This design was run with a modified .lib file in place of the original IHP SG13G2 PDK's. Gate delays, capacitances and power were changed (see the excerpt below), so these are not the results of the original IHP SG13G2. The PDK's .lef, .gds and wire RC files are unchanged.

$ cat src/rtl/red_cord_pkg.sv
// red_cord_pkg: shared state encoding and calibration defaults for the re-arm controller
package red_cord_pkg;
   typedef enum logic [1:0] {
      ARMED    = 2'd0,
      TRIPPED  = 2'd1,
      CLEARING = 2'd2,
      READY    = 2'd3
   } rc_state_t;
   localparam int HOLDOFF_DEFAULT    = 1000;
   localparam int CLEAR_DEFAULT      = 500;
   localparam int TRIP_CNT_W_DEFAULT = 16;
   function automatic int cnt_width(input int a, input int b);
      return $clog2((a > b ? a : b) + 1);
   endfunction
endpackage

$ cat src/rtl/red_cord_rearm_if.sv
// red_cord_rearm_if: veto/sensor/operator inputs and power/telemetry outputs of the re-arm controller
interface red_cord_rearm_if #(parameter int TRIP_CNT_W = 16);
   logic                  veto_enable_in;
   logic                  human_presence_sensor;
   logic                  rearm_req;
   logic                  motor_power_en;
   logic                  rearm_ack;
   logic                  trip_pulse;
   logic [1:0]            state_o;
   logic [TRIP_CNT_W-1:0] trip_count;
   modport master (
      output veto_enable_in, human_presence_sensor, rearm_req,
      input  motor_power_en, rearm_ack, trip_pulse, state_o, trip_count
   );
   modport slave (
      input  veto_enable_in, human_presence_sensor, rearm_req,
      output motor_power_en, rearm_ack, trip_pulse, state_o, trip_count
   );
endinterface

$ cat src/rtl/rc_cycle_counter.sv
// rc_cycle_counter: counts enabled cycles up to TERM-1 and parks there until cleared
module rc_cycle_counter #(
   parameter int W    = 4,
   parameter int TERM = 4
) (
   input  logic clk,
   input  logic rst_n,
   input  logic clr,
   input  logic en,
   output logic done
);
   logic [W-1:0] cnt;
   assign done = cnt == W'(TERM - 1);
   // clear wins over enable; the count never wraps past its terminal value
   always_ff @(posedge clk or negedge rst_n)
      if (!rst_n) cnt <= '0;
      else if (clr) cnt <= '0;
      else if (en && !done) cnt <= cnt + 1'b1;
endmodule

$ cat src/rtl/red_cord_rearm.sv
// red_cord_rearm: latches motor power off on any veto trip and re-arms only after holdoff, clearing and an operator edge
module red_cord_rearm
   import red_cord_pkg::*;
#(
   parameter int HOLDOFF_CYCLES = HOLDOFF_DEFAULT,
   parameter int CLEAR_CYCLES   = CLEAR_DEFAULT,
   parameter int TRIP_CNT_W     = TRIP_CNT_W_DEFAULT
) (
   input logic             clk,
   input logic             rst_n,
   red_cord_rearm_if.slave bus
);
   localparam int CW = cnt_width(HOLDOFF_CYCLES, CLEAR_CYCLES);
   rc_state_t             state, state_nx;
   logic                  req_q, req_edge, clear_ok, hold_done, clr_done;
   logic                  ack_nx, trip_nx;
   logic [TRIP_CNT_W-1:0] trip_count, trip_count_nx;
   assign clear_ok = !bus.human_presence_sensor && bus.veto_enable_in;
   assign req_edge = bus.rearm_req && !req_q;
   assign bus.motor_power_en = (state == ARMED) && bus.veto_enable_in;
   assign bus.state_o = state;
   assign bus.trip_count = trip_count;
   rc_cycle_counter #(.W(CW), .TERM(HOLDOFF_CYCLES)) u_holdoff (
      .clk(clk), .rst_n(rst_n), .clr(state != TRIPPED), .en(1'b1), .done(hold_done)
   );
   rc_cycle_counter #(.W(CW), .TERM(CLEAR_CYCLES)) u_clear (
      .clk(clk), .rst_n(rst_n), .clr(state != CLEARING || !clear_ok), .en(clear_ok), .done(clr_done)
   );
   // state, request-edge history and registered outputs; reset lands in CLEARING so power needs a full pass
   always_ff @(posedge clk or negedge rst_n)
      if (!rst_n) begin
         state         <= CLEARING;
         req_q         <= 1'b1;
         bus.rearm_ack <= 1'b0;
         bus.trip_pulse <= 1'b0;
         trip_count    <= '0;
      end else begin
         state         <= state_nx;
         req_q         <= bus.rearm_req;
         bus.rearm_ack <= ack_nx;
         bus.trip_pulse <= trip_nx;
         trip_count    <= trip_count_nx;
      end
   // next state; in READY a lost clearing condition outranks an operator request
   always_comb begin
      state_nx = state;
      case (state)
         ARMED:    state_nx = bus.veto_enable_in ? ARMED : TRIPPED;
         TRIPPED:  state_nx = hold_done ? CLEARING : TRIPPED;
         CLEARING: state_nx = (clear_ok && clr_done) ? READY : CLEARING;
         READY:    state_nx = !clear_ok ? CLEARING : (req_edge ? ARMED : READY);
         default:  state_nx = CLEARING;
      endcase
   end
   // next values of the registered pulses and the saturating trip counter
   always_comb begin
      ack_nx        = state == READY && clear_ok && req_edge;
      trip_nx       = state == ARMED && !bus.veto_enable_in;
      trip_count_nx = (trip_nx && trip_count != '1) ? trip_count + 1'b1 : trip_count;
   end
endmodule

$ cat src/flat_wrapper.sv
// flat-port wrapper written by rule: the top's interface ports become plain ports
module red_cord_rearm_flat import red_cord_pkg::*;
#(
   parameter int HOLDOFF_CYCLES = HOLDOFF_DEFAULT,
   parameter int CLEAR_CYCLES   = CLEAR_DEFAULT,
   parameter int TRIP_CNT_W     = TRIP_CNT_W_DEFAULT
)
  (clk, rst_n, bus_veto_enable_in, bus_human_presence_sensor, bus_rearm_req, bus_motor_power_en, bus_rearm_ack, bus_trip_pulse, bus_state_o, bus_trip_count);
  red_cord_rearm_if #(.TRIP_CNT_W(TRIP_CNT_W)) bus_i ();
  input logic clk;
  input logic rst_n;
  input wire logic [$bits(bus_i.veto_enable_in)-1:0] bus_veto_enable_in;
  input wire logic [$bits(bus_i.human_presence_sensor)-1:0] bus_human_presence_sensor;
  input wire logic [$bits(bus_i.rearm_req)-1:0] bus_rearm_req;
  output wire logic [$bits(bus_i.motor_power_en)-1:0] bus_motor_power_en;
  output wire logic [$bits(bus_i.rearm_ack)-1:0] bus_rearm_ack;
  output wire logic [$bits(bus_i.trip_pulse)-1:0] bus_trip_pulse;
  output wire logic [$bits(bus_i.state_o)-1:0] bus_state_o;
  output wire logic [$bits(bus_i.trip_count)-1:0] bus_trip_count;
  assign bus_i.veto_enable_in = bus_veto_enable_in;
  assign bus_i.human_presence_sensor = bus_human_presence_sensor;
  assign bus_i.rearm_req = bus_rearm_req;
  assign bus_motor_power_en = bus_i.motor_power_en;
  assign bus_rearm_ack = bus_i.rearm_ack;
  assign bus_trip_pulse = bus_i.trip_pulse;
  assign bus_state_o = bus_i.state_o;
  assign bus_trip_count = bus_i.trip_count;
  red_cord_rearm #(.HOLDOFF_CYCLES(HOLDOFF_CYCLES), .CLEAR_CYCLES(CLEAR_CYCLES), .TRIP_CNT_W(TRIP_CNT_W)) u_core (.clk(clk), .rst_n(rst_n), .bus(bus_i));
endmodule
$ cat config.mk
export PLATFORM = ihp-sg13g2
export DESIGN_NAME = red_cord_rearm_flat
export DESIGN_NICKNAME = d
export VERILOG_FILES = /design/src/rtl/red_cord_pkg.sv /design/src/rtl/red_cord_rearm_if.sv /design/src/rtl/rc_cycle_counter.sv /design/src/rtl/red_cord_rearm.sv /design/src/flat_wrapper.sv
export SDC_FILE = /design/constraint.sdc
export NUM_CORES = 1
export LEC_CHECK = 0
export BUFFER_PORTS_ARGS = -buffer_cell sg13g2_buf_2
export CAP_MARGIN = 20
export CORE_AREA = 20 20 132 135
export CTS_BUF_LIST = sg13g2_buf_2
export DETAILED_ROUTE_END_ITERATION = 8
export DIE_AREA = 0 0 152 155
export GPL_ROUTABILITY_DRIVEN = 0
export LIB_FILES = /design/modified/sg13g2_stdcell_typ_1p20V_25C.lib
export PLACE_DENSITY_LB_ADDON = 0.08
export SETUP_SLACK_MARGIN = 0.5
export SLEW_MARGIN = 40
export SYNTH_ARGS = -nofsm -noshare
export SYNTH_HDL_FRONTEND = slang
export SYNTH_HIERARCHICAL = 1
export SYNTH_SLANG_ARGS = --single-unit
export TNS_END_PERCENT = 20
$ cat constraint.sdc
create_clock -name clk -period 0.9 [get_ports clk]
set_input_delay 0.225 -clock clk [delete_from_list [all_inputs] [get_ports clk]]
set_output_delay 0.225 -clock clk [all_outputs]
set_load 0.03 [all_outputs]
$ cat ihp-sg13g2_excerpts/config.mk
# Excerpt of ihp-sg13g2/config.mk
# A value set with ?= is a default, which the design's own settings replace.
export DONT_USE_CELLS += \
sg13g2_lgcp_1 \
sg13g2_sighold \
sg13g2_slgcp_1 \
sg13g2_dfrbp_2
export CORE_MARGIN ?= 17.5
export PLACE_DENSITY ?= 0.65
export MIN_ROUTING_LAYER    ?= Metal2
export MAX_ROUTING_LAYER    ?= Metal5
$ cat ihp-sg13g2_excerpts/tech.lef
# Excerpt of ihp-sg13g2/lef/sg13g2_tech.lef
LAYER Metal2
  TYPE ROUTING ;
  DIRECTION VERTICAL ;
  PITCH 0.48 ;
  WIDTH 0.20 ;
END Metal2
LAYER Metal3
  TYPE ROUTING ;
  DIRECTION HORIZONTAL ;
  PITCH 0.42 ;
  WIDTH 0.20 ;
END Metal3
LAYER Metal4
  TYPE ROUTING ;
  DIRECTION VERTICAL ;
  PITCH 0.48 ;
  WIDTH 0.20 ;
END Metal4
LAYER Metal5
  TYPE ROUTING ;
  DIRECTION HORIZONTAL ;
  PITCH 0.42 ;
  WIDTH 0.20 ;
END Metal5
# Excerpt of ihp-sg13g2/lef/sg13g2_stdcell.lef
SITE CoreSite
  CLASS CORE ;
  SIZE 0.48 BY 3.78 ;
END CoreSite
$ cat ihp-sg13g2_excerpts/setRC.tcl
# Excerpt of ihp-sg13g2/setRC.tcl
# kohm/um and pF/um, for estimates until the routed wires are extracted.
set_layer_rc -layer Metal2 -resistance 2.53519E-03 -capacitance 1.69121E-04
set_layer_rc -layer Metal3 -resistance 1.54329E-03 -capacitance 1.82832E-04
set_layer_rc -layer Metal4 -resistance 6.31424E-04 -capacitance 1.66454E-04
set_layer_rc -layer Metal5 -resistance 6.84051E-04 -capacitance 8.57431E-05
set_wire_rc -signal -resistance 2.07259E-03 -capacitance 1.73072E-04
set_wire_rc -clock -resistance 2.48603E-03 -capacitance 1.44812E-04
$ cat ihp-sg13g2_excerpts/modified/cells.lib
/* Modified .lib (not the original IHP SG13G2 values) */
/* Excerpt of the modified library that the flow read. It holds, for a selection of cell families,
   the type with the most instances after synthesis (run 1). It also covers part of the worst setup
   path after synthesis (run 1). Some of that path's arcs have their delay table, with only the
   index points near the path's slews and loads. Of an arc's conditions, only those that set its
   delay on the path are kept. Further tables are examples, with their first few index points only.
   Everything else is left out. */
/* /design/modified/sg13g2_stdcell_typ_1p20V_25C.lib (modified) */
library (sg13g2_stdcell_typ_1p20V_25C) {
  delay_model : table_lookup;
  capacitive_load_unit (1,pf);
  leakage_power_unit : "1pW";
  time_unit : "1ns";
  voltage_unit : "1V";
  input_threshold_pct_fall : 50;
  input_threshold_pct_rise : 50;
  nom_voltage : 1.2;
  output_threshold_pct_fall : 50;
  output_threshold_pct_rise : 50;
  slew_lower_threshold_pct_fall : 20;
  slew_lower_threshold_pct_rise : 20;
  slew_upper_threshold_pct_fall : 80;
  slew_upper_threshold_pct_rise : 80;
  power_lut_template (POWER_7x7ds1) {
    variable_1 : input_transition_time;
    variable_2 : total_output_net_capacitance;
  }
  lu_table_template (TIMING_DELAY_7x7ds1) {
    variable_1 : input_net_transition;
    variable_2 : total_output_net_capacitance;
  }
  power_lut_template (passive_POWER_7x1ds1) {
    variable_1 : input_transition_time;
  }
  cell (sg13g2_a21oi_1) {
    area : 9.072;
    cell_leakage_power : 140.807;
    pin (Y) {
      direction : "output";
      function : "!((A1*A2)+B1)";
      max_capacitance : 0.3;
      timing () {
        related_pin : "A1";
        timing_sense : negative_unate;
        timing_type : combinational;
        cell_rise (TIMING_DELAY_7x7ds1) {
          index_1 ("0.0186, 0.0966");
          index_2 ("0.001, 0.0234, 0.039");
          values ( \
            "0.0347135, 0.13224, 0.198865", \
            "0.0537594, 0.15626, 0.223198" \
          );
        }
      }
    }
    pin (A1) {
      direction : "input";
      capacitance : 0.00265225;
    }
    pin (A2) {
      direction : "input";
      capacitance : 0.00268355;
    }
    pin (B1) {
      direction : "input";
      capacitance : 0.0025329;
    }
  }
  cell (sg13g2_and2_1) {
    area : 9.072;
    cell_leakage_power : 178.893;
    pin (X) {
      direction : "output";
      function : "(A*B)";
      max_capacitance : 0.3;
      timing () {
        related_pin : "A";
        timing_sense : positive_unate;
        timing_type : combinational;
        cell_rise (TIMING_DELAY_7x7ds1) {
          index_1 ("0.0186, 0.0966");
          index_2 ("0.001, 0.0234");
          values ( \
            "0.0377896, 0.0769967", \
            "0.0561377, 0.0958996" \
          );
        }
      }
    }
    pin (A) {
      direction : "input";
      capacitance : 0.00274596;
    }
    pin (B) {
      direction : "input";
      capacitance : 0.00273901;
    }
  }
  cell (sg13g2_buf_1) {
    area : 7.2576;
    cell_leakage_power : 75.0156;
    pin (X) {
      direction : "output";
      function : "A";
      max_capacitance : 0.3;
      timing () {
        related_pin : "A";
        timing_sense : positive_unate;
        timing_type : combinational;
        cell_rise (TIMING_DELAY_7x7ds1) {
          index_1 ("0.0186, 0.0966");
          index_2 ("0.001, 0.0234, 0.039");
          values ( \
            "0.0477129, 0.110702, 0.152535", \
            "0.0796553, 0.143259, 0.18516" \
          );
        }
      }
    }
    pin (A) {
      direction : "input";
      capacitance : 0.00269343;
    }
  }
  cell (sg13g2_dfrbpq_1) {
    area : 48.9888;
    cell_leakage_power : 484.99;
    pin (Q) {
      direction : "output";
      function : "IQ";
      max_capacitance : 0.3;
      timing () {
        related_pin : "CLK";
        timing_sense : non_unate;
        timing_type : rising_edge;
        cell_rise (TIMING_DELAY_7x7ds1) {
          index_1 ("0.0186, 0.0966");
          index_2 ("0.001, 0.0234");
          values ( \
            "0.134428, 0.190538", \
            "0.166739, 0.223344" \
          );
        }
      }
    }
    pin (CLK) {
      direction : "input";
      capacitance : 0.00240962;
      internal_power () {
        rise_power (passive_POWER_7x1ds1) {
          index_1 ("0.0186, 0.0966");
          values ( \
            "0.010384, 0.0100209" \
          );
        }
      }
    }
    pin (D) {
      direction : "input";
      capacitance : 0.00123507;
    }
    pin (RESET_B) {
      direction : "input";
      capacitance : 0.00442539;
    }
    ff (IQ,IQN) {
      clear : "RESET_B'";
      clocked_on : "CLK";
      next_state : "D";
    }
  }
  cell (sg13g2_inv_1) {
    area : 5.4432;
    cell_leakage_power : 83.1642;
    pin (Y) {
      direction : "output";
      function : "!(A)";
      max_capacitance : 0.3;
      timing () {
        related_pin : "A";
        timing_sense : negative_unate;
        timing_type : combinational;
        cell_rise (TIMING_DELAY_7x7ds1) {
          index_1 ("0.0186, 0.0966, 0.174");
          index_2 ("0.001, 0.0234, 0.039");
          values ( \
            "0.0203591, 0.0840479, 0.126856", \
            "0.0394351, 0.126105, 0.170619", \
            "0.0489647, 0.15942, 0.209125" \
          );
        }
      }
    }
    pin (A) {
      direction : "input";
      capacitance : 0.0031542;
    }
  }
  cell (sg13g2_mux2_1) {
    area : 18.144;
    cell_leakage_power : 238.949;
    pin (X) {
      direction : "output";
      function : "(!S*A0)+(S*A1)";
      max_capacitance : 0.3;
      timing () {
        related_pin : "A0";
        timing_sense : positive_unate;
        timing_type : combinational;
        cell_rise (TIMING_DELAY_7x7ds1) {
          index_1 ("0.0186, 0.0966, 0.174");
          index_2 ("0.001, 0.0234");
          values ( \
            "0.0466575, 0.0883638", \
            "0.0676308, 0.109534", \
            "0.081903, 0.124333" \
          );
        }
      }
    }
    pin (A0) {
      direction : "input";
      capacitance : 0.00250249;
    }
    pin (A1) {
      direction : "input";
      capacitance : 0.00259615;
    }
    pin (S) {
      direction : "input";
      capacitance : 0.00454528;
    }
  }
  cell (sg13g2_nand2_1) {
    area : 7.2576;
    cell_leakage_power : 76.3709;
    pin (Y) {
      direction : "output";
      function : "!(A*B)";
      max_capacitance : 0.3;
    }
    pin (A) {
      direction : "input";
      capacitance : 0.00352083;
    }
    pin (B) {
      direction : "input";
      capacitance : 0.00363331;
    }
  }
  cell (sg13g2_nand3_1) {
    area : 9.072;
    pin (Y) {
      direction : "output";
      function : "!(A*B*C)";
      max_capacitance : 0.3;
      timing () {
        related_pin : "C";
        timing_sense : negative_unate;
        timing_type : combinational;
        cell_fall (TIMING_DELAY_7x7ds1) {
          index_1 ("0.0966, 0.174, 0.3294");
          index_2 ("0.0234, 0.039");
          values ( \
            "0.127545, 0.180799", \
            "0.142604, 0.19656", \
            "0.168395, 0.225458" \
          );
        }
      }
    }
    pin (A) {
      direction : "input";
      capacitance : 0.00351332;
    }
    pin (B) {
      direction : "input";
      capacitance : 0.00367158;
    }
    pin (C) {
      direction : "input";
      capacitance : 0.00363459;
    }
  }
  cell (sg13g2_nor2_1) {
    area : 7.2576;
    cell_leakage_power : 55.5587;
    pin (Y) {
      direction : "output";
      function : "!(A+B)";
      max_capacitance : 0.3;
      timing () {
        related_pin : "B";
        timing_sense : negative_unate;
        timing_type : combinational;
        cell_fall (TIMING_DELAY_7x7ds1) {
          index_1 ("0.0186, 0.0966");
          index_2 ("0.001, 0.0234");
          values ( \
            "0.0208418, 0.0700536", \
            "0.0410367, 0.113792" \
          );
        }
      }
      internal_power () {
        related_pin : "B";
        rise_power (POWER_7x7ds1) {
          index_1 ("0.0186, 0.0966");
          index_2 ("0.001, 0.0234");
          values ( \
            "0.00171762, 0.00203889", \
            "0.00165348, 0.00184412" \
          );
        }
      }
    }
    pin (A) {
      direction : "input";
      capacitance : 0.00264539;
    }
    pin (B) {
      direction : "input";
      capacitance : 0.00253958;
    }
  }
  cell (sg13g2_nor2b_1) {
    area : 9.072;
    pin (Y) {
      direction : "output";
      function : "!(A+!B_N)";
      max_capacitance : 0.3;
      timing () {
        related_pin : "B_N";
        timing_sense : positive_unate;
        timing_type : combinational;
        cell_rise (TIMING_DELAY_7x7ds1) {
          index_1 ("0.0186, 0.0966, 0.174");
          index_2 ("0.001, 0.0234");
          values ( \
            "0.0682961, 0.193039", \
            "0.100158, 0.225136", \
            "0.12064, 0.24579" \
          );
        }
      }
    }
    pin (A) {
      direction : "input";
      capacitance : 0.00254343;
    }
    pin (B_N) {
      direction : "input";
      capacitance : 0.00197136;
    }
  }
  cell (sg13g2_nor4_2) {
    area : 21.7728;
    pin (Y) {
      direction : "output";
      function : "!(A+B+C+D)";
      max_capacitance : 0.6;
      timing () {
        related_pin : "C";
        timing_sense : negative_unate;
        timing_type : combinational;
        cell_rise (TIMING_DELAY_7x7ds1) {
          index_1 ("0.0966, 0.174");
          index_2 ("0.001, 0.0468, 0.078");
          values ( \
            "0.109407, 0.372998, 0.548748", \
            "0.124526, 0.396071, 0.572048" \
          );
        }
      }
    }
    pin (A) {
      direction : "input";
      capacitance : 0.00501023;
    }
    pin (B) {
      direction : "input";
      capacitance : 0.00497393;
    }
    pin (C) {
      direction : "input";
      capacitance : 0.00493469;
    }
    pin (D) {
      direction : "input";
      capacitance : 0.00481455;
    }
  }
  cell (sg13g2_o21ai_1) {
    area : 9.072;
    cell_leakage_power : 155.767;
    pin (Y) {
      direction : "output";
      function : "!((A1+A2)*B1)";
      max_capacitance : 0.3;
      timing () {
        related_pin : "A1";
        timing_sense : negative_unate;
        timing_type : combinational;
        cell_rise (TIMING_DELAY_7x7ds1) {
          index_1 ("0.0186, 0.0966");
          index_2 ("0.001, 0.0234, 0.039");
          values ( \
            "0.0380997, 0.127467, 0.188661", \
            "0.0543485, 0.145938, 0.207293" \
          );
        }
      }
    }
    pin (A1) {
      direction : "input";
      capacitance : 0.00279839;
    }
    pin (A2) {
      direction : "input";
      capacitance : 0.0027727;
    }
    pin (B1) {
      direction : "input";
      capacitance : 0.00266399;
    }
  }
  cell (sg13g2_or3_1) {
    area : 12.7008;
    cell_leakage_power : 92.6615;
    pin (X) {
      direction : "output";
      function : "(A+B+C)";
      max_capacitance : 0.3;
      timing () {
        related_pin : "A";
        timing_sense : positive_unate;
        timing_type : combinational;
        cell_rise (TIMING_DELAY_7x7ds1) {
          index_1 ("0.0186, 0.0966, 0.174");
          index_2 ("0.001, 0.0234, 0.039");
          values ( \
            "0.0613286, 0.125587, 0.167112", \
            "0.10017, 0.164803, 0.20629", \
            "0.126577, 0.192248, 0.233698" \
          );
        }
      }
    }
    pin (A) {
      direction : "input";
      capacitance : 0.00264611;
    }
    pin (B) {
      direction : "input";
      capacitance : 0.00257818;
    }
    pin (C) {
      direction : "input";
      capacitance : 0.00245114;
    }
  }
  cell (sg13g2_tiehi) {
    area : 7.2576;
    cell_leakage_power : 56.3241;
    pin (L_HI) {
      direction : "output";
      function : "1";
    }
  }
  cell (sg13g2_xnor2_1) {
    area : 14.5152;
    cell_leakage_power : 132.442;
    pin (Y) {
      direction : "output";
      function : "!(A^B)";
      max_capacitance : 0.3;
      timing () {
        related_pin : "B";
        timing_sense : positive_unate;
        timing_type : combinational;
        when : "A";
        cell_rise (TIMING_DELAY_7x7ds1) {
          index_1 ("0.0966, 0.174");
          index_2 ("0.001, 0.0234, 0.039");
          values ( \
            "0.0983244, 0.165289, 0.207631", \
            "0.119245, 0.187086, 0.229631" \
          );
        }
      }
      internal_power () {
        related_pin : "B";
        rise_power (POWER_7x7ds1) {
          index_1 ("0.0186, 0.0966");
          index_2 ("0.001, 0.0234");
          values ( \
            "0.00548872, 0.0054659", \
            "0.00525605, 0.00536483" \
          );
        }
      }
    }
    pin (A) {
      direction : "input";
      capacitance : 0.00460987;
    }
    pin (B) {
      direction : "input";
      capacitance : 0.00417241;
    }
  }
}
(results with the modified .lib)
; Word level (Yosys, flattened, before mapping)
; Cells that the tools add are included.
[totals]
ram_bits = 0
in_bits = 5
register_bits = 41
rom_bits = 0
elab_cells = 46
memories = 0
output_inout_bits = 21
latchBits = 0
[op_classes]
bitwise = 0
n_shift = 0
eq_ne = 9
reduce_logical = 17
multipliers = 0
div_mod_pow = 0
n_lt_le_gt_ge = 0
add_sub_neg = 3
n_mux = 10
[ops]
columns = operator, n
row1 = 10-bit two-way mux, 4
row2 = "10-bit by 1-bit adder with 10-bit output, second input constant", 2
row3 = "16-bit by 1-bit adder with 16-bit output, second input constant", 1
row4 = "16-bit != test, second input constant", 1
row5 = "10-bit equality test, second input constant", 1
row6 = "10-bit by 9-bit equality test with 1-bit output, second input constant", 1
row7 = 1-bit logical AND, 9
row8 = 2-bit one-hot mux with 4 select lines, 1
row9 = 2-bit two-way mux, 3
row10 = 1-bit zero test, 5
row11 = "2-bit equality test, second input constant", 2
row12 = "2-bit != test, second input constant", 2
row13 = "2-bit by 1-bit equality test with 1-bit output, second input constant", 1
row14 = 2-bit zero test, 1
row15 = 1-bit two-way mux, 2
row16 = "2-bit by 1-bit != test with 1-bit output, second input constant", 1
row17 = 2-bit nonzero test, 1
row18 = 1-bit logical OR, 1

; Longest topological paths before layout
; Gate-level depths: netlist (run 1).
[depth]
word_depth = 5
depth_mapped = 6
depth_no_buf = 6

; Cells and area by module
; Netlist (run 1), hierarchy kept.
[modules_own_cells]
columns = mod, cells_per_inst, seq_area_each_um2, area_per_inst_um2, n_inst
row1 = red_cord_rearm, 102, 1028.8, 1814.4, 1
row2 = rc_cycle_counter at u_core.u_holdoff, 53, 489.9, 916.3, 1
row3 = rc_cycle_counter at u_core.u_clear, 51, 489.9, 903.6, 1

; Worst setup path after synthesis (run 1)
; OpenSTA, ideal clock, no wires.
[synth_path]
path_kind = input to register
startpoint = in bus_veto_enable_in
endpoint = reg u_core.u_clear.cnt[8]
t_arrival_ns = 0.822
t_required_ns = 0.795
n_path_buf = 0
path_slack_ns = -0.027
setup_time_ns = 0.105
cell_stages = 5
path_cell_list = nor2b_1 > nand3_1 > nor4_2 > xnor2_1 > nor2_1
[synth_between]
elab_chain_len = 4
elab_cells_between_ends = 6
classes_between = mux (1) / reduce/logical (5)
[synth_lines]
columns = item, line
row1 = start: declaration, flat_wrapper.sv:12  ; input wire logic [$bits(bus_i.veto_enable_in)-1:0] bus_veto_enable_in;
row2 = 1-bit logical AND (*), red_cord_rearm.sv:18  ; assign clear_ok = !bus.human_presence_sensor && bus.veto_enable_in;
row3 = 1-bit zero test, red_cord_rearm.sv:27  ; .clk(clk), .rst_n(rst_n), .clr(state != CLEARING || !clear_ok), .en(clear_ok), .done(clr_done)
row4 = 1-bit logical OR, red_cord_rearm.sv:27
row5 = 10-bit two-way mux or 2-bit nonzero test (tied branches), --
row6 = end signal: assignment, rc_cycle_counter.sv:18  ; else if (en && !done) cnt <= cnt + 1'b1;
row7 = end: declaration, rc_cycle_counter.sv:12  ; logic [W-1:0] cnt;
; Every way passes the cells marked *; elsewhere a longest branch is shown, timed or not.
; A chain may end at the register's enable or synchronous reset.

; Worst setup path after layout (run 1)
[layout_path]
startpoint = reg u_core.state[0] (netlist: u_core/bus.state_o[0])
endpoint = out bus_motor_power_en
[layout_between]
elab_chain_len = 2
[layout_lines]
columns = item, line
row1 = start: declaration, red_cord_rearm.sv:14  ; rc_state_t state, state_nx;
row2 = start signal: assignment, red_cord_rearm.sv:38  ; state <= state_nx;
row3 = 2-bit zero test, red_cord_rearm.sv:20  ; assign bus.motor_power_en = (state == ARMED) && bus.veto_enable_in;
row4 = 1-bit logical AND, red_cord_rearm.sv:20
row5 = end: declaration, flat_wrapper.sv:15  ; output wire logic [$bits(bus_i.motor_power_en)-1:0] bus_motor_power_en;
; No other way between the ends.

; Use of the excerpt's cells after synthesis (run 1)
[synth_cells_by_type]
columns = cell, n, total_area_um2
row1 = dfrbpq_1, 41, 2008.5
row2 = nor2_1, 26, 188.7
row3 = xnor2_1, 17, 246.8
row4 = nand2_1, 16, 116.1
row5 = a21oi_1, 15, 136.1
row6 = nand3_1, 13, 117.9
row7 = inv_1, 12, 65.3
row8 = and2_1, 6, 54.4
row9 = nor4_2, 4, 87.1
row10 = o21ai_1, 4, 36.3
row11 = nor2b_1, 3, 27.2
row12 = mux2_1, 2, 36.3
row13 = or3_1, 2, 25.4
row14 = buf_1, 1, 7.3
row15 = tiehi, 1, 7.3
row16 = types not in the excerpt (14), 43, 473.6
row17 = total, 206, 3634.2

; Cell delays on the worst setup path before layout (run 1)
; OpenSTA, ideal clock, no wires.
[synth_launch]
path_kind = input to register
port_arrival_ns = 0.2250
[synth_arcs]
columns = cell, arc, edges, input_slew_ns, output_load_pF, arc_delay_ns
row1 = nor2b_1, B_N to Y, rise to rise, 0.0000, 0.0205, 0.1691
row2 = nand3_1, C to Y, rise to fall, 0.1748, 0.0265, 0.1534
row3 = nor4_2, C to Y, fall to rise, 0.1376, 0.0042, 0.1361
row4 = xnor2_1, B to Y, rise to rise, 0.1031, 0.0026, 0.1049
row5 = nor2_1, B to Y, rise to fall, 0.0645, 0.0012, 0.0334
[synth_path_end]
t_arrival_ns = 0.8218
t_required_ns = 0.7953
path_slack_ns = -0.0265

(results with the modified .lib)
==> impl_results.md, run 1 <==
* Status: finished with violations
* Violated checks: negative setup slack
* CP top delay family: flip-flops
* Setup crit end kind: output port
* Hold Vio Cnt, Final at 0
* Pins over their fanout limit at 0
* DR WL/cell at 23.1 um
* Critical R2R Capture: u_core/bus.state_o[0]
* Clock transition at path regs at 0.07 ns
* Crit start category: flip-flop
* GRT overflow at 0
* Number of I/O port buffers at 25
* Reg2reg path depth at 11
* Worst Max-Slew Pin Slew at 0.272 ns
* MaxCap Viol Count at 0
* Drt pass-1 iters at 4
* Max_slew headroom at 89.1%
* Nets at 303
* Largest family of logic cells by synthesized area: simple AND/OR/NAND/NOR gates
* H-tree levels at 3
* R2R Path Start: u_core/bus.state_o[0]
* Sink Count at 41
* Simple-Gate Fraction of Synth Area at 28.2%
* Compound-gate portion of the synthesized area at 5.79%
* Drt via density at 5.67
* Final wirelength at 7000 um
* Worst skew pair latency at 0.25 ns
* Cell area after layout at 5190 um^2
* Fin crit share at 101%
* Worst EP required at 0.67 ns
* Power Density at 686 nW/um^2
* Initial Util at 29.6%
* Chip height at 155 um
* Syn avg cell area at 17.6 um^2
* Antenna violations before repair at 0
* Most frequent cells after synthesis: dfrbpq_1, nor2_1, xnor2_1, nand2_1
* Final setup margin at -0.0134 ns
* Fmax at 1090 MHz
* Critical path's largest stage delay at 0.18 ns
* CTS tree: done
* Part of the Yosys area used for sequential elements at 55.3%
* Slowest-stage cell, CP: dfrbpq_2
* Drt drc at 0
* Top cells by area, synth: dfrbpq_1, xnor2_1, nor2_1
* Kind of critical path: flip-flop to output port
* Worst Hold Class: primary input to flip-flop
* Final Power at 3560 uW
* Arr. time, crit path at 0.69 ns
* Share of post-route cells with drive strength above 1 at 38.0%
* Core Box Area at 12300 um^2
* Count of cell types in the netlist at 29
* GRT Total Usage at 4.32%
* Post-place instance area at 4210 um^2
* Endpoint, Worst Hold: u_core/req_q
* Max-slew violation total from the final report at 0
* Lkg Pwr at 0.452 uW
* Clock Tree Root: buf_2
* Mapped cell area at 3630 um^2
* Placement Rows at 29
* Hold path start: bus_rearm_req
* DR vias at 1719
* Final setup fails at 3
* Synth area leader: dfrbpq_1
* Post-synthesis xor/xnor area fraction at 7.59%
* P&R area growth vs syn at 42.8%
* Area fraction of the dominant cell type after synthesis at 55.3%
* RSZ-0062 raised after global routing: yes
* Post-synthesis cell count at 206
* Most frequent cell after synthesis: dfrbpq_1
* First-pass GRT wire length at 11300 um
* Mux cell area share after synthesis at 0.999%
* Flops & latches, synth at 41
* Antenna Violating Nets Remaining at 0
* Largest net degree at the start of global routing at 9
* Clock Path Buffers at 2
* Die area at 23600 um^2
* Post-DP HPWL at 4810 um
* Final Skew at 0.00924 ns
* Max VDD drop at 0.0213 V
* Primary FF master, synth: dfrbpq_1
* Cell mode on critical path: buf_8
* Total CTS buffers at 9
* Worst path cell trace: buf_8 > nor2b_2 > and2_2 > buf_8
* Die span in x at 152 um
* Minimum clock period at 0.913 ns
* Vias in the first global route at 1831
* Critical Path Start: u_core/bus.state_o[0]
* Worst path buffer plus inverter count at 2
* Yosys warns at 6
* DRT iter0 DRCs at 66
* Hold path cells at 2
* CP max FO at 2
* Finished Core Util at 42.3%
* I/O Pins at 26
* Worst R2R Setup Slack at -0.01 ns
* Antenna Cells at 0
* Well tap count at 0
[state kept, by name, summed over array words and instances (netlist names)]
name,count
u_core/bus.state_o,2
u_core/bus.trip_count,16
u_core/u_clear/cnt,10
u_core/bus.trip_pulse,1
u_core/bus.rearm_ack,1
u_core/u_holdoff/cnt,10
u_core/req_q,1
[area by class of cell]
class	instances	area, um^2
clock buffer	16	145
fill	750	7070
inverter	12	67.1
multi-input combinational	151	1660
sequential	41	2050
tie	4	29.0
timing repair buffer	79	1240
[cell families after synthesis]
| kind of cell | count (synthesis) |
|---|---|
| other cells | 1 |
| simple gates | 108 |
| flops | 41 |
| compound gates | 22 |
| buf+inv | 13 |
| mux | 2 |
| xor+xnor | 19 |
[worst register-to-register path: stages, from the launching register on]
cell and delay, ns:
dfrbpq_2 0.18, buf_8 0.07, nor2b_2 0.05, buf_1 0.07, buf_1 0.07, buf_1 0.06
buf_1 0.06, buf_1 0.06, buf_1 0.06, buf_1 0.06, buf_1 0.06, o21ai_1 0.03
[worst max-delay path by stage]
stage	to	cells after the start	slack, ns
6_report	bus_motor_power_en	4	-0.01
5_1_grt	bus_motor_power_en	4	-0.08
4_1_cts	bus_motor_power_en	4	-0.03
3_5_place_dp	u_core/u_clear/cnt[7]	7	-0.03
3_3_place_gp	u_core/u_clear/cnt[7]	7	-0.02
2_1_floorplan	u_core/bus.trip_count[8]	4	0.02
[where the power goes]
part           switching (uW)  internal [uW]
Clock                     418            227
Combinational             170            150
Sequential                106           2490
Total                     693           2870
[placed cells by master (no fill, tap or decap), types with 12 or more instances in the layout]
master | synthesis | final
nand3_1 | 13 | 13
buf_8 | 0 | 28
dfrbpq_1 | 41 | 20
buf_2 | 0 | 26
buf_1 | 1 | 31
nor2_1 | 26 | 24
dfrbpq_2 | 0 | 21
xnor2_1 | 17 | 17
a21oi_1 | 15 | 12
nand2_1 | 16 | 14
[stage by stage]
stage / worst slack [ns] / cells / hold WS [ns] / setup TNS, ns
after floorplan: 0.0191 / 209 / 0.218 / 0
after global placement: -0.0219 / 263 / 0.234 / -0.129
after detailed placement: -0.0321 / 263 / 0.231 / -0.181
after CTS: -0.0304 / 302 / 0.0673 / -0.0430
after global routing: -0.0815 / 303 / 0.0580 / -0.665
final: -0.0134 / 303 / 0.0798 / -0.0333
[metal layers]
layer / vias up / wire (um) / global-route usage [%]
Metal1: 926 / - / -
Metal5: - / 0 / 0
Metal3: 15 / 3170 / 7.25
Metal4: 0 / 70 / 0
Metal2: 778 / 3760 / 10.4
[repair_timing]
action | 4_1_cts | 5_1_grt
pin swaps | 19 | 18
gates resized for setup | 82 | 19
setup buffers | 23 | 1
hold buffers | 0 | 0
setup endpoints to repair | 78 | 61
Note: power is estimated with default switching activity, not from simulation.
==> run 2: changes to the inputs <==
Settings changed: HOLD_SLACK_MARGIN set to 0.12, TNS_END_PERCENT 20 to 1.
(results with the modified .lib)
==> impl_results.md, run 2 (same netlist as run 1, synthesis figures left out) <==
* Status: finished with violations
* Violated checks: negative setup slack
* GRT Total Usage at 4.14%
* Biggest regs: u_core/bus.trip_count x16, u_core/u_clear/cnt x10, u_core/u_holdoff/cnt x10
* Max_slew headroom at 89.6%
* Finished Core Util at 38.3%
* I/O Pins at 26
* Final Power at 3520 uW
* H-tree levels at 3
* Cell mode on critical path: buf_8
* Clock Tree Root: buf_2
* DR WL/cell at 23.6 um
* Final setup margin at -0.0115 ns
* MaxCap Viol Count at 0
* P&R area growth vs syn at 29.1%
* Multi-input gate area at 1610 um^2
* Placement Rows at 29
* CP top delay family: flip-flops
* Worst Max-Slew Pin Slew at 0.260 ns
* Drt via density at 5.60
* Max FFs per register at 16
* Die span in x at 152 um
* Setup crit end kind: output port
* Top Layer Used: Metal3
* Fin crit share at 101%
* Number of I/O port buffers at 25
* Kind of critical path: flip-flop to output port
* Chip height at 155 um
* Worst Hold Class: primary input to flip-flop
* Final setup fails at 1
* Slowest-stage cell, CP: dfrbpq_2
* Initial Util at 29.6%
* Wire length on Metal2 at 3480 um
* Register cell area after layout at 2050 um^2
* RSZ-0062 raised after global routing: yes
* DR vias at 1569
* Largest reg by FF count: u_core/bus.trip_count
* Drt pass-1 iters at 3
* Critical path's largest stage delay at 0.18 ns
* Clock transition at path regs at 0.07 ns
* Post-DP HPWL at 4780 um
* Share of post-route cells with drive strength above 1 at 35.7%
* Fin Setup TNS at -0.0115 ns
* Worst slack, placed at -0.0521 ns
* Worst path cell trace: buf_8 > nor2b_2 > and2_2 > buf_8
* Pins over their fanout limit at 0
* DRT iter0 DRCs at 61
* Switching share of power at 19.5%
* Antenna Cells at 0
* Final Skew at 0.00928 ns
* Core Box Area at 12300 um^2
* Most frequent cells in the layout: buf_2, nor2_1, dfrbpq_2
* Commonest non-fill, non-tap cell in the layout: buf_2
* Lkg Pwr at 0.472 uW
* Fill cells at 791
* CTS tree: done
* GRT overflow at 0
* Metal4 wire length at 0 um
* Clock Path Buffers at 2
* Largest net degree at the start of global routing at 9
* Crit start category: flip-flop
* Sink Count at 41
* Arr. time, crit path at 0.69 ns
* Net Switching at 688 uW
* Well tap count at 0
* Antenna Violating Nets Remaining at 0
* Antenna violations before repair at 0
* Routed Metal3 length at 3120 um
* Hold Vio Cnt, Final at 0
* Logic pwr share at 7.8%
* Vias in the first global route at 1779
* Worst EP required at 0.67 ns
* Total CTS buffers at 9
* Minimum clock period at 0.912 ns
* Max VDD drop at 0.00998 V
* Fmax at 1100 MHz
* Final wirelength at 6610 um
* Internal cell power at 2830 uW
* Worst skew pair latency at 0.26 ns
* CP max FO at 3
* Clock share of power at 18.7%
* Drt drc at 0
* Power Density at 751 nW/um^2
* Worst path buffer plus inverter count at 2
* Nets at 280
* Seq pwr share at 73.5%
* First-pass GRT wire length at 10800 um
* Die area at 23600 um^2
* Worst hold margin at 0.0781 ns
* Max-slew violation total from the final report at 0
-- run 2: metal layers --
layer   GRT usage (%)  vias to the layer above
Metal1              -                      878
Metal2           9.47                      691
Metal3           7.34                        0
Metal4              0                        0
Metal5              0                        -
-- run 2: final timing paths --
check / from / endpoint / slack, ns / cells after the start
worst min register to register: u_core/req_q / u_core/bus.rearm_ack / 0.25 / 2
worst max register to register: u_core/bus.trip_count[1] / u_core/bus.trip_count[7] / 0.03 / 5
worst min-delay path: bus_rearm_req / u_core/req_q / 0.08 / 2
max in group asynchronous: rst_n / u_core/u_clear/cnt[9] / 0.53 / 3
min in group asynchronous: rst_n / u_core/bus.state_o[1] / 0.16 / 1
worst max-delay path: u_core/bus.state_o[0] / bus_motor_power_en / -0.01 / 4
-- run 2: cell type report --
type / instances / area share, %
clock buffer: 16 / 3.09
inverter: 12 / 1.39
multi-input combinational: 151 / 34.4
sequential: 41 / 43.7
tie: 4 / 0.619
timing repair buffer: 56 / 16.7
-- run 2: worst reg2reg max path: stages, from the launching register on --
cell      delay, ns
dfrbpq_2       0.20
nand4_1        0.10
nor4_2         0.16
buf_4          0.15
nand3_1        0.07
xnor2_1        0.09
-- run 2: power groups by stage --
stage,combinational (uW),sequential (uW),clock (uW)
6_report,273,2590,661
3_5_place_dp,251,2620,0
4_1_cts,264,2590,691
3_3_place_gp,249,2620,0
2_1_floorplan,131,2620,0
5_1_grt,318,2600,767
-- run 2: repair_timing --
action / in CTS / in global routing
endpoints found under the hold margin: 3 / 3
setup endpoints to repair: 82 / 61
setup buffers: 2 / 1
resized for setup: 53 / 19
pin swaps: 21 / 23
-- run 2: metrics by stage --
step / instance area [um^2] / cells
2_1_floorplan: 3670 / 209
3_3_place_gp: 4150 / 261
3_5_place_dp: 4150 / 261
4_1_cts: 4570 / 279
5_1_grt: 4690 / 280
6_report: 4690 / 280
==> run 3: changes to the inputs <==
Settings changed: CORE_AREA 20 20 132 135 to 20 20 104 107, DIE_AREA 0 0 152 155 to 0 0 124 127.
(results with the modified .lib)
==> impl_results.md, run 3 (same netlist as run 1, synthesis figures left out) <==
* Most frequent cells in the layout: buf_2, nor2_1, buf_8
* Lkg Pwr at 0.149 uW
* Drt pass-1 iters at 4
* GRT Total Usage at 5.82%
* CTS tree: done
* Final setup margin at -0.0428 ns
* Hold Vio Cnt, Final at 0
* DRT iter0 DRCs at 98
* Minimum clock period at 0.943 ns
* Reg2reg path depth at 11
* MaxCap Viol Count at 0
* Setup crit end kind: flip-flop
* Drt drc at 0
* Worst EP required at 1.06 ns
* Die span in x at 124 um
* H-tree levels at 3
* Number of I/O port buffers at 25
* Worst slack, placed at -0.0730 ns
* Sink Count at 41
* DR vias at 1717
* Die area at 15700 um^2
* Worst hold margin at 0.0857 ns
* Clock Path Buffers at 2
* Kind of critical path: flip-flop to flip-flop
* Initial Util at 52.3%
* Register cell area after layout at 2050 um^2
* DR WL/cell at 23.1 um
* Drt via density at 6.05
* Fill cells at 318
* Clock Tree Root: buf_2
* Max VDD drop at 0.00811 V
* Power Density at 715 nW/um^2
* Worst Max-Slew Pin Slew at 0.226 ns
* Worst skew pair latency at 0.25 ns
* Chip height at 127 um
* Placement Rows at 22
* Commonest non-fill, non-tap cell in the layout: buf_2
* CP max FO at 3
* First-pass GRT wire length at 10300 um
* Worst Hold Class: primary input to flip-flop
* Well tap count at 0
* Max FFs per register at 16
* Max_slew headroom at 91.0%
* Largest reg by FF count: u_core/bus.trip_count
* Total CTS buffers at 9
* P&R area growth vs syn at 35.8%
* RSZ-0062 raised after global routing: yes
* Fin crit share at 105%
* Violated checks: negative setup slack
* Pins over their fanout limit at 0
* Crit start category: flip-flop
* Finished Core Util at 71.1%
* Critical R2R Capture: u_core/bus.state_o[0]
* I/O Pins at 26
* Final wirelength at 6550 um
* Endpoint, Worst Hold: u_core/req_q
* Post-DP HPWL at 4510 um
* Nets at 284
* Hold path cells at 2
* Arr. time, crit path at 1.10 ns
* Vias in the first global route at 1690
* Share of post-route cells with drive strength above 1 at 38.4%
* Max-slew violation total from the final report at 0
* Final setup fails at 3
* Status: finished with violations
* Fmax at 1060 MHz
* GRT overflow at 0
* Hold path start: bus_rearm_req
* Antenna violations before repair at 0
* Largest net degree at the start of global routing at 9
* R2R Path Start: u_core/bus.state_o[0]
* Final Skew at 0.00509 ns
* Antenna Violating Nets Remaining at 0
* Antenna Cells at 0
* Clock transition at path regs at 0.06 ns
* Core Box Area at 6950 um^2
* Worst R2R Setup Slack at -0.04 ns
* Biggest regs: u_core/bus.trip_count x16, u_core/u_clear/cnt x10, u_core/u_holdoff/cnt x10
* Multi-input gate area at 1650 um^2
[run 3: cell types whose count changed in the layout (fill, tap and decap cells not counted), sizes merged]
cell	delta
buf	+4
[run 3: cell type report]
cell class / instances / area share (%)
clock buffers: 16 / 2.94
tie cells: 4 / 0.588
flip-flops and latches: 41 / 41.5
multi-input cells: 151 / 33.5
repair buffers: 60 / 20.1
inverters: 12 / 1.36
[run 3: worst max-delay path, stage by stage, from the launching register on]
cell and delay [ns]:
dfrbpq_2 0.18, buf_8 0.07, nor2b_2 0.05, buf_1 0.07, buf_1 0.07, buf_1 0.07
buf_1 0.07, buf_1 0.06, buf_1 0.06, buf_1 0.07, buf_1 0.06, o21ai_1 0.03
[run 3: layer usage]
metal	vias to the layer above	GRT usage (%)	wire (um)
Metal5	-	0	0
Metal3	42	8.23	2640
Metal1	889	-	-
Metal4	0	0	182
Metal2	786	16.2	3730
[run 3: per-stage QoR]
step	total power [uW]	cell area [um^2]	instances	TNS [ns]
floorplan	2750	3670	209	0
detailed placement	2860	4140	258	-0.305
global route	3650	4940	284	-0.289
global placement	2840	4140	258	-0.149
finish	3530	4940	284	-0.0713
CTS	3510	4750	283	-0.0290
[run 3: power by group]
group	total [uW]	switching, uW	internal, uW
clock	623	396	227
sequential	2620	125	2490
combinational	287	156	131
total	3530	677	2850
[run 3: worst max path at each step]
stage | to | start | slack (ns)
4_1_cts | bus_motor_power_en | u_core/bus.state_o[0] | -0.02
3_5_place_dp | u_core/u_clear/cnt[8] | bus_veto_enable_in | -0.07
5_1_grt | u_core/bus.state_o[0] | u_core/bus.state_o[0] | -0.08
2_1_floorplan | u_core/bus.trip_count[8] | u_core/bus.trip_count[2] | 0.02
3_3_place_gp | u_core/u_clear/cnt[9] | bus_veto_enable_in | -0.04
6_report | u_core/bus.state_o[0] | u_core/bus.state_o[0] | -0.04
[run 3: timing repair]
| action | CTS | global route |
|---|---|---|
| gates resized for setup | 70 | 27 |
| cloned | 0 | 0 |
| setup buffers | 9 | 1 |
| endpoints found under the setup margin | 77 | 61 |
| endpoints found under the hold margin | 1 | 3 |
| pin swaps | 36 | 26 |
